### src/rtl/readssr_spi_responder.sv
// SPI mode-0 slave that streams a locally written NUM_BYTES snapshot buffer on MISO
// while the master holds readssr_req; SCLK and REQ are oversampled in the clk domain.
module readssr_spi_responder #(
    parameter int unsigned NUM_BYTES   = 35,
    parameter int unsigned SYNC_STAGES = 2
) (
    input  logic       clk,
    input  logic       rst,
    input  logic       readssr_req,
    output logic       readssr_ack,
    input  logic       sclk,
    input  logic       mosi,
    output logic       miso,
    output logic       miso_oe,
    input  logic       wr_en,
    input  logic [5:0] wr_addr,
    input  logic [7:0] wr_data,
    output logic       wr_blocked,
    output logic       busy,
    output logic       xfer_done
);

    localparam int unsigned IDX_W = $clog2(NUM_BYTES);
    localparam logic [IDX_W-1:0] LAST_IDX   = IDX_W'(NUM_BYTES - 1);
    localparam logic [5:0]       ADDR_LIMIT = 6'(NUM_BYTES);

    typedef enum logic [1:0] {
        IDLE = 2'd0,
        SEND = 2'd1,
        DONE = 2'd2
    } state_t;

    state_t                 state_q, state_d;
    logic [SYNC_STAGES-1:0] req_sync_q;
    logic [SYNC_STAGES-1:0] sclk_sync_q;
    logic                   sclk_prev_q;
    logic                   sclk_rise_q;
    logic                   sclk_fall_q;
    logic [7:0]             mem_q [NUM_BYTES];
    logic [7:0]             shreg_q, shreg_d;
    logic [2:0]             bit_cnt_q, bit_cnt_d;
    logic [IDX_W-1:0]       byte_idx_q, byte_idx_d;
    logic                   xfer_done_q, xfer_done_d;
    logic                   wr_blocked_q, wr_blocked_d;

    logic             req_s;
    logic             sclk_s;
    logic             wr_ok_s;
    logic             last_bit_s;
    logic [IDX_W-1:0] next_idx_s;
    logic             unused_mosi_s;

    assign req_s         = req_sync_q[SYNC_STAGES-1];
    assign sclk_s        = sclk_sync_q[SYNC_STAGES-1];
    assign wr_ok_s       = wr_en && (state_q == IDLE) && (wr_addr < ADDR_LIMIT);
    assign wr_blocked_d  = wr_en && !wr_ok_s;
    assign last_bit_s    = (bit_cnt_q == 3'd7) && (byte_idx_q == LAST_IDX);
    assign next_idx_s    = byte_idx_q + IDX_W'(1);
    assign unused_mosi_s = mosi;

    // Input synchronizers; strobes are registered so each edge yields exactly one cycle
    always_ff @(posedge clk or posedge rst) begin
        if (rst) begin
            req_sync_q  <= '0;
            sclk_sync_q <= '0;
            sclk_prev_q <= 1'b0;
            sclk_rise_q <= 1'b0;
            sclk_fall_q <= 1'b0;
        end else begin
            req_sync_q  <= {req_sync_q[SYNC_STAGES-2:0], readssr_req};
            sclk_sync_q <= {sclk_sync_q[SYNC_STAGES-2:0], sclk};
            sclk_prev_q <= sclk_s;
            sclk_rise_q <= sclk_s && !sclk_prev_q;
            sclk_fall_q <= !sclk_s && sclk_prev_q;
        end
    end

    // Snapshot buffer: deliberately not reset so contents survive rst
    always_ff @(posedge clk) begin
        if (wr_ok_s) begin
            mem_q[wr_addr] <= wr_data;
        end
    end

    // FSM state register
    always_ff @(posedge clk or posedge rst) begin
        if (rst) begin
            state_q <= IDLE;
        end else begin
            state_q <= state_d;
        end
    end

    // FSM next-state logic; a released request always wins over SCLK activity
    always_comb begin
        state_d = state_q;
        case (state_q)
            IDLE: begin
                if (req_s) state_d = SEND;
                else       state_d = IDLE;
            end
            SEND: begin
                if (!req_s)                         state_d = IDLE;
                else if (sclk_rise_q && last_bit_s) state_d = DONE;
                else                                state_d = SEND;
            end
            DONE: begin
                if (!req_s) state_d = IDLE;
                else        state_d = DONE;
            end
            default: state_d = IDLE;
        endcase
    end

    // FSM output decode
    always_comb begin
        readssr_ack = 1'b0;
        miso_oe     = 1'b0;
        miso        = 1'b0;
        busy        = 1'b0;
        case (state_q)
            IDLE: begin
                busy = 1'b0;
            end
            SEND: begin
                readssr_ack = 1'b1;
                miso_oe     = 1'b1;
                miso        = shreg_q[7];
                busy        = 1'b1;
            end
            DONE: begin
                readssr_ack = 1'b1;
                miso_oe     = 1'b1;
                busy        = 1'b1;
            end
            default: begin
                busy = 1'b0;
            end
        endcase
    end

    // Shift datapath: count on rise, shift on fall, fetch next byte on the fall after the 8th rise
    always_comb begin
        shreg_d     = shreg_q;
        bit_cnt_d   = bit_cnt_q;
        byte_idx_d  = byte_idx_q;
        xfer_done_d = 1'b0;
        case (state_q)
            IDLE: begin
                if (req_s) begin
                    bit_cnt_d  = 3'd0;
                    byte_idx_d = '0;
                    shreg_d    = mem_q[0];
                end else begin
                    shreg_d = shreg_q;
                end
            end
            SEND: begin
                if (!req_s) begin
                    shreg_d = shreg_q;
                end else if (sclk_rise_q) begin
                    bit_cnt_d   = bit_cnt_q + 3'd1;
                    xfer_done_d = last_bit_s;
                end else if (sclk_fall_q) begin
                    if ((bit_cnt_q == 3'd0) && (byte_idx_q != LAST_IDX)) begin
                        shreg_d    = mem_q[next_idx_s];
                        byte_idx_d = next_idx_s;
                    end else begin
                        shreg_d = {shreg_q[6:0], 1'b0};
                    end
                end else begin
                    shreg_d = shreg_q;
                end
            end
            default: begin
                shreg_d = shreg_q;
            end
        endcase
    end

    // Datapath and pulse output registers
    always_ff @(posedge clk or posedge rst) begin
        if (rst) begin
            shreg_q      <= 8'h00;
            bit_cnt_q    <= 3'd0;
            byte_idx_q   <= '0;
            xfer_done_q  <= 1'b0;
            wr_blocked_q <= 1'b0;
        end else begin
            shreg_q      <= shreg_d;
            bit_cnt_q    <= bit_cnt_d;
            byte_idx_q   <= byte_idx_d;
            xfer_done_q  <= xfer_done_d;
            wr_blocked_q <= wr_blocked_d;
        end
    end

    assign xfer_done  = xfer_done_q;
    assign wr_blocked = wr_blocked_q;

endmodule

### config.mk
export PLATFORM = asap7
export DESIGN_NAME = readssr_spi_responder
export DESIGN_NICKNAME = d
export VERILOG_FILES = /design/src/rtl/readssr_spi_responder.sv
export SDC_FILE = /design/constraint.sdc
export NUM_CORES = 1
export LEC_CHECK = 0
export ABC_AREA = 0
export CELL_PAD_IN_SITES_DETAIL_PLACEMENT = 1
export CELL_PAD_IN_SITES_GLOBAL_PLACEMENT = 2
export CORE_MARGIN = 3
export CORE_UTILIZATION = 30
export CORNER = WC
export DETAILED_ROUTE_END_ITERATION = 12
export DONT_BUFFER_PORTS = 1
export PLACE_DENSITY = 0.67
export SYNTH_ARGS = -nofsm -noshare
export SYNTH_HDL_FRONTEND = slang
export SYNTH_SLANG_ARGS = --single-unit
### constraint.sdc
# times in ps, capacitances in fF
create_clock -name clk -period 1340 [get_ports clk]
set_input_delay 67 -clock clk [delete_from_list [all_inputs] [get_ports clk]]
set_output_delay 67 -clock clk [all_outputs]
set_load 1 [all_outputs]
After elaboration in Yosys (flattened, before gate mapping)
Memory sizes are Yosys's and may differ from the RTL's. Cells that the tools add are included.

Flip-flop bits (word level): 28. Memory bits (writable): 280. Output and inout bits: 6. Word-level logic and storage cells: 72. Memories: 1.

Add/subtract/negate cells: 2. Order comparisons: 1. Eq/ne operators: 11. Mux-type cells: 28. Reduce and logical (&&, ||, !) cells: 18.

Memory list: mem_q (words 35, bits a word 8, read ports 2, clocked after Yosys merged registers in 0, wr ports 1, RTL line 39) `logic [7:0] mem_q [NUM_BYTES];`.

Operator list (number): $mux W8 (5); $mux W6 (5); $pmux W8 S2 (1); $ne A2 B2 Y1 const B (6); $pmux W6 S2 (1); $mux W3 (3); $logic_and A1 B1 Y1 (8); $mux W1 (8); $add A6 B1 Y6 const B (1); $eq A6 B6 Y1 const B (1); $lt A6 B6 Y1 const B (1); $mux W2 (3); $ne A6 B6 Y1 const B (1); $pmux W2 S3 (1); $pmux W3 S2 (1); $reduce_and A6 Y1 (1); $reduce_and A5 Y1 (1); $reduce_and A4 Y1 (1); $add A3 B1 Y3 const B (1); $eq A3 B3 Y1 const B (1); $logic_not A1 Y1 (3); $logic_not A3 Y1 (1); $eq A2 B1 Y1 const B (1); $eq A2 B2 Y1 const B (1); 3 further kinds (3).

Depth between registers and ports, before layout
Gate-level depths: netlist of run 1.

Depth after elaboration: 7. Mapped depth: 10. Mapped depth without buffers: 7.

Worst setup path before layout of run 1
No wires, ideal clock.

Kind: register -> register. From: register byte_idx_q[1]. To: register shreg_q[4]. Arrival: 469.1 ps. Path slack: 834.6 ps. Stages on the path, launching flop included: 11. Path buffers: 3. Path through: DFFASRHQNx1 BUFx2 BUFx2 BUFx2 OAI22x1 NAND2x1 AO32x1 OA211x2 NOR2x1 OAI21x1 AOI21x1.

Word-level cells in the longest chain between the ends: 7. Elaborated cells on any way between the ends: 9. Classes of those cells: add/sub: 1; eq/ne: 1; mux: 5; reduce/logical: 1; memory: 1.

RTL lines: from (decl) (RTL line 42) `logic [IDX_W-1:0] byte_idx_q, byte_idx_d;`; from (signal assigned) (RTL line 192) `byte_idx_q <= byte_idx_d;`; $add A6 B1 Y6 or $ne A6 B6 Y1 (tied branches) (RTL line 58, 165); $mem_v2 Z35 W8 or $logic_and A1 B1 Y1 (tied branches); $mux W8 * (RTL line 165) `if ((bit_cnt_q == 3'd0) && (byte_idx_q != LAST_IDX)) begin`; $mux W8 * (RTL line 164) `end else if (sclk_fall_q) begin`; $mux W8 * (RTL line 161) `end else if (sclk_rise_q) begin`; $mux W8 * (RTL line 159) `if (!req_s) begin`; $pmux W8 S2 * (RTL line 148) `case (state_q)`; to (signal assigned) (RTL line 190) `shreg_q <= shreg_d;`; to (decl) (RTL line 40) `logic [7:0] shreg_q, shreg_d;`.

Every way passes the cells marked *; elsewhere a longest branch is shown, timed or not. The select of a mux whose other input is x is not followed. A chain may end at the register's enable or synchronous reset.

Worst setup path in the final report of run 1
From: register byte_idx_q[0]. To: register shreg_q[6].

The elaborated chain is that of the path after synthesis.

==> flow_summary.json, run 1 <==
{
  "syn_avg_cell_area_um2": 0.1370,
  "max_freq_mhz": 1183,
  "wl_um": 5193,
  "p_seq_share_pct": 41.6,
  "dpl_cell_area_um2": 205.4,
  "crit_fanout": 61,
  "port-buffer-count": 0,
  "synth_ff_type": "DFFHQNx1",
  "yosysUniqueCellTypes": 39,
  "vias": 13750,
  "gp_congestion": 0.5455,
  "cts_buffer_depth": 3,
  "path_clk_slew_ps": 23,
  "ys_top_cells_by_count": "DFFHQNx1 (280), AO21x1 (245), NOR2x1 (205)",
  "synth_area_leaders": "DFFHQNx1 (39%), AO21x1 (10%), NOR2x1 (8.7%), OA21x2 (5.4%), NAND2x1 (5.2%)",
  "worst_slew_pin_slew_ps": 245.8,
  "root_buffer": "BUFx8",
  "grt_usage_pct": 5.784,
  "slowest_stage": "DFFASRHQNx1",
  "setup-tns-final_ps": 0,
  "slew_viol_final": 0,
  "grt_pass1_vias": 12360,
  "boundaryPins": 26,
  "cts_tree": "built",
  "m3_length_um": 2388,
  "dr.first_iter.drc_count": 275,
  "switching_share_pct": 30.04,
  "vdd_ir_drop_max_mv": 1.055,
  "grt-ovfl-total": 0,
  "multi_input_area_um2": 101.9,
  "routed-wl-m4_um": 301,
  "clkLatencyLatePin_ps": 133,
  "core_um2": 680.2,
  "final.period_utilization_pct": 63.08,
  "hold_buffers": 37,
  "critPathRequiredTime_ps": 1437,
  "syn2layout_area_growth_pct": 4.246,
  "regArea_um2": 92.26,
  "dp_slack_ps": 490.9,
  "cts_sinks": 308,
  "nets": 1494,
  "grt_max_degree": 72,
  "rsz0062_at_grt": "false",
  "p_total_uw": 656.1,
  "clockPowerShare_pct": 24.7,
  "cts_setup_buffers": 0,
  "netSwitchingPower_uw": 197.1,
  "fin_crit_ps": 845.3,
  "cts.htree.levels": 1,
  "status": "complete, no violations",
  "stdcell_area_um2": 215.8,
  "cap_violations": 0,
  "die_height_um": 32.27,
  "rows": 96,
  "crit_start": "byte_idx_q[0]",
  "ant_nets": 0,
  "dpl.hpwl_um": 3189,
  "wl_m2_um": 2414,
  "n_fill_cell": 3565,
  "fin_ws_ps": 494.7,
  "cts_made_buffers": 19,
  "hp-class": "input port to async pin",
  "drive_above_1_share_pct": 27.05,
  "yosysTopAreaCellShare_pct": 39.43,
  "fin_skew_ps": 15.49,
  "power.leakage_nw": 2475,
  "ys.warnings.count": 1,
  "endpoint_kind": "flop",
  "drtPass1Iterations": 4,
  "critical_path_class": "flop to flop",
  "seq_area_frac_synth_pct": 44.56,
  "path_cells": "BUFx6f -> NOR3x1 -> BUFx2 -> NOR2x2 -> OA211x2 -> OR3x1 -> OA211x2 -> NOR3x1 -> OA21x2",
  "power_density_nw_per_um2": 3040,
  "cp.arrival_ps": 943,
  "ys_seq_elements": 308,
  "rrSetupSlack_ps": 495,
  "async_flop_share_pct": 9.091,
  "cp-start-kind": "flop",
  "drc": 0,
  "combPwrFrac_pct": 33.7,
  "setup_viol": 0,
  "dieArea_um2": 1041,
  "slowest_delay_ps": 176,
  "antenna_cells": 0,
  "regToRegStartpoint": "byte_idx_q[0]",
  "relSlewSlack_pct": 23.20,
  "viasPerCell": 7.964,
  "grt_pass1_wl_um": 7588,
  "fp.dieW_um": 32.27,
  "routedWlPerCell_um": 3.007,
  "synth_top_area_cell": "DFFHQNx1",
  "finalHoldViolations": 0,
  "synth.most_common_cell": "DFFHQNx1",
  "synthCells": 1511,
  "netlist_area_um2": 207.1,
  "initial_core_util_pct": 30.44,
  "cellInternalPower_uw": 456.5
}
## cell type report
| class | count | area share, % |
|---|---|---|
| Timing Repair Buffer | 45 | 1.770 |
| Sequential cell | 308 | 42.75 |
| Multi-Input combinational cell | 1023 | 47.22 |
| Clock inverter | 5 | 0.2229 |
| Inverter | 49 | 1.027 |
| Tie cell | 28 | 0.5674 |
| Clock buffer | 28 | 3.195 |
| Tap cell | 241 | 3.256 |
## layer usage
metal	global-route usage, %	vias up	share of wire, %
M1	-	5149	-
M2	14.93	8066	46
M3	11.14	493	46
M4	1.137	46	5.8
M5	0.7924	0	1.7
M6	0	0	0
M7	0	-	0
## worst max-delay path: cells and delay by family, from the launching register on
kind	cells	cell delay (ps)
DFF	1	176
buffers and inverters	2	191
and+or+nand+nor	4	215
AOI/OAI and AO/OA	3	204
## cells in the final DEF, fill, tap and decap left out, types with 13 or more instances in the layout
master       count
DFFHQNx1       280
AO21x1         245
NOR2x1         205
NAND2x1        123
OA21x2         110
OA211x2         49
OA22x2          46
INVx1           44
AND2x2          40
BUFx2           39
OR2x2           31
OR3x1           30
DFFASRHQNx1     28
TIEHIx1         28
OA222x2         27
AO32x1          22
AND3x1          19
BUFx16f         16
OAI21x1         13
## through the flow
step,hold WS (ps),std cells,util (%)
final,11.46,1727,31.73
after global routing,11.09,1727,31.73
after CTS,10.13,1727,31.73
after detailed placement,48.33,1657,30.20
after global placement,48.32,1657,30.20
after floorplan,48.14,1538,-
## power groups by stage
stage	clock network [mW]	logic, mW	registers (mW)
after floorplan	0	0.191	0.276
after global routing	0.170	0.232	0.275
after global placement	0	0.215	0.279
final	0.162	0.221	0.273
after CTS	0.165	0.222	0.273
after detailed placement	0	0.216	0.280
## logic make-up (layout without fill, tap and decap cells)
family,after synthesis,in the layout,synth area share (%)
buf+inv,179,127,6.197
simple gates,473,473,20.45
other cells,1,28,0.02113
xor+xnor,6,6,0.4648
compound gates,544,544,28.31
flops,308,308,44.56
## sequential cells by signal, summed over array words and instances (netlist names)
register     cells
byte_idx_q       6
bit_cnt_q        3
sclk_fall_q      1
shreg_q          8
sclk_rise_q      1
req_sync_q       2
state_q          2
sclk_sync_q      2
mem_q          280
sclk_prev_q      1
xfer_done        1
wr_blocked       1
## worst paths after layout
check,to,depth (start not counted)
worst min-delay path,wr_blocked,3
worst max register to register,shreg_q[6],9
max in group asynchronous,byte_idx_q[5],3
min in group clk,mem_q[22][3],3
worst min register to register,sclk_sync_q[1],1
worst max-delay path,shreg_q[6],9
Power figures use the tool's default switching activity.
==> run 2: changes to the inputs <==
Clock period 1340 ps to 787 ps, I/O delays scaled along.
==> flow_summary.json, run 2 (same netlist as run 1, synthesis figures left out) <==
{
  "status": "complete, no violations",
  "grt_use_m3_pct": 11.60,
  "port-buffer-count": 0,
  "worst_slew_pin_slew_ps": 249.9,
  "routedWlPerCell_um": 2.992,
  "critical_path_class": "flop to flop",
  "routed-wl-m4_um": 286,
  "wl_um": 5230,
  "cellInternalPower_uw": 816.4,
  "drtPass1Iterations": 4,
  "crit_fanout": 43,
  "cp.arrival_ps": 747,
  "largest-register": "mem_q",
  "grt_use_m2_pct": 15.06,
  "grt_use_m4_pct": 0.8916,
  "initial_core_util_pct": 30.44,
  "gp_congestion": 0.5599,
  "syn2layout_area_growth_pct": 5.746,
  "fin_cells": 1748,
  "grt_pass1_wl_um": 7678,
  "dpl_cell_area_um2": 206.4,
  "clkLatencyLatePin_ps": 130,
  "cts_buffer_depth": 3,
  "n_fill_cell": 3538,
  "slew_viol_final": 0,
  "final_cell_mix": "DFFHQNx1 (280), AO21x1 (245), NOR2x1 (205), NAND2x1 (123), OA21x2 (110)",
  "vias": 13820,
  "grt_max_degree": 47,
  "p_seq_share_pct": 39.9,
  "fin_util_pct": 32.19,
  "m3_length_um": 2435,
  "cts_made_buffers": 20,
  "grt_usage_pct": 5.854,
  "final.period_utilization_pct": 82.64,
  "setup-tns-final_ps": 0,
  "final_common_cell": "DFFHQNx1",
  "dr.first_iter.drc_count": 229,
  "reg_top3": "mem_q (280), shreg_q (8), byte_idx_q (6)",
  "dpl.hpwl_um": 3291,
  "cp_common_cell": "OAI21x1",
  "grt_pass1_vias": 12550,
  "drc": 0,
  "largest_reg_flops": 280,
  "cts.htree.levels": 1,
  "cts_sinks": 308,
  "endpoint_kind": "flop",
  "cap_violations": 0,
  "dieArea_um2": 1041,
  "root_buffer": "BUFx8",
  "relSlewSlack_pct": 21.90,
  "slowest_stage": "XOR2x2",
  "antenna_cells": 0,
  "dp.cells": 1667,
  "regToRegStartpoint": "byte_idx_q[1]",
  "netSwitchingPower_uw": 339.9,
  "grt-ovfl-total": 0,
  "busiest_layer": "M2",
  "switching_share_pct": 29.33,
  "path_buf_inv": 1,
  "power.leakage_nw": 2544,
  "hp-class": "input port to flop",
  "path_cells": "BUFx6f -> OR2x2 -> OR4x1 -> XOR2x2 -> OAI21x1 -> AO221x1 -> OA211x2 -> OAI21x1",
  "fin_skew_ps": 13.68,
  "slowest_delay_ps": 107,
  "vdd_ir_drop_max_mv": 2.080,
  "cts_tree": "built",
  "critPathRequiredTime_ps": 883,
  "core_um2": 680.2,
  "power_density_nw_per_um2": 5293,
  "rows": 96,
  "wl_m2_um": 2434,
  "path_clk_slew_ps": 22,
  "crit_start": "byte_idx_q[1]",
  "stdcell_area_um2": 218.9,
  "clockPowerShare_pct": 27.3,
  "die_height_um": 32.27,
  "max_freq_mhz": 1538,
  "setup_viol": 0,
  "fp.dieW_um": 32.27,
  "cp-start-kind": "flop",
  "drive_above_1_share_pct": 28.07,
  "crit_family": "simple AND/OR/NAND/NOR gates",
  "fin_crit_ps": 650.3,
  "boundaryPins": 26,
  "hold_start": "wr_data[3]",
  "combPwrFrac_pct": 32.8,
  "finalHoldViolations": 0,
  "rsz0062_at_grt": "false",
  "p_total_mw": 1.159,
  "fin_ws_ps": 136.7,
  "nets": 1513,
  "dp_slack_ps": 142.3,
  "ant_nets": 0,
  "viasPerCell": 7.904,
  "hold_ws_ps": 4.937
}
-- run 2: power groups by stage --
stage               clock, mW  combinational [mW]  sequential [mW]
finish                  0.316               0.380            0.462
global route            0.331               0.399            0.465
CTS                     0.320               0.382            0.462
detailed placement          0               0.370            0.473
global placement            0               0.370            0.472
floorplan                   0               0.324            0.470
-- run 2: area by class of cell --
type | count | area, um2 | area share (%)
tap | 241 | 7.028 | 3.210
sequential | 308 | 92.26 | 42.14
clock buffer | 31 | 8.602 | 3.929
tie | 28 | 1.225 | 0.5594
inverter | 49 | 2.216 | 1.012
clock inverter | 5 | 0.3645 | 0.1665
multi-input combinational | 1023 | 101.9 | 46.55
timing repair buffer | 63 | 5.336 | 2.437
-- run 2: path summary, 6_finish.rpt --
check	end	slack [ps]	depth (start not counted)
max in group asynchronous	byte_idx_q[1]	720	4
max reg2reg	shreg_q[2]	137	8
max	shreg_q[2]	137	8
min reg2reg	sclk_sync_q[1]	66	1
min	mem_q[15][3]	5	3
min in group asynchronous	sclk_sync_q[1]	10	4
-- run 2: routing by layer --
metal / vias to the layer above / share of wire (%)
M1: 5189 / -
M4: 46 / 5.5
M6: 0 / 0
M3: 518 / 47
M2: 8064 / 47
M7: - / 0
M5: 0 / 1.4
-- run 2: worst min-delay path: cells and delay by family --
kind                   cells  cell delay (ps)
AOI/OAI and AO/OA          1               46
buffers and inverters      2               64
-- run 2: what timing repair did --
action	in CTS	in global routing
setup buffers	0	0
hold buffers	44	1
endpoints found under the hold margin	311	2
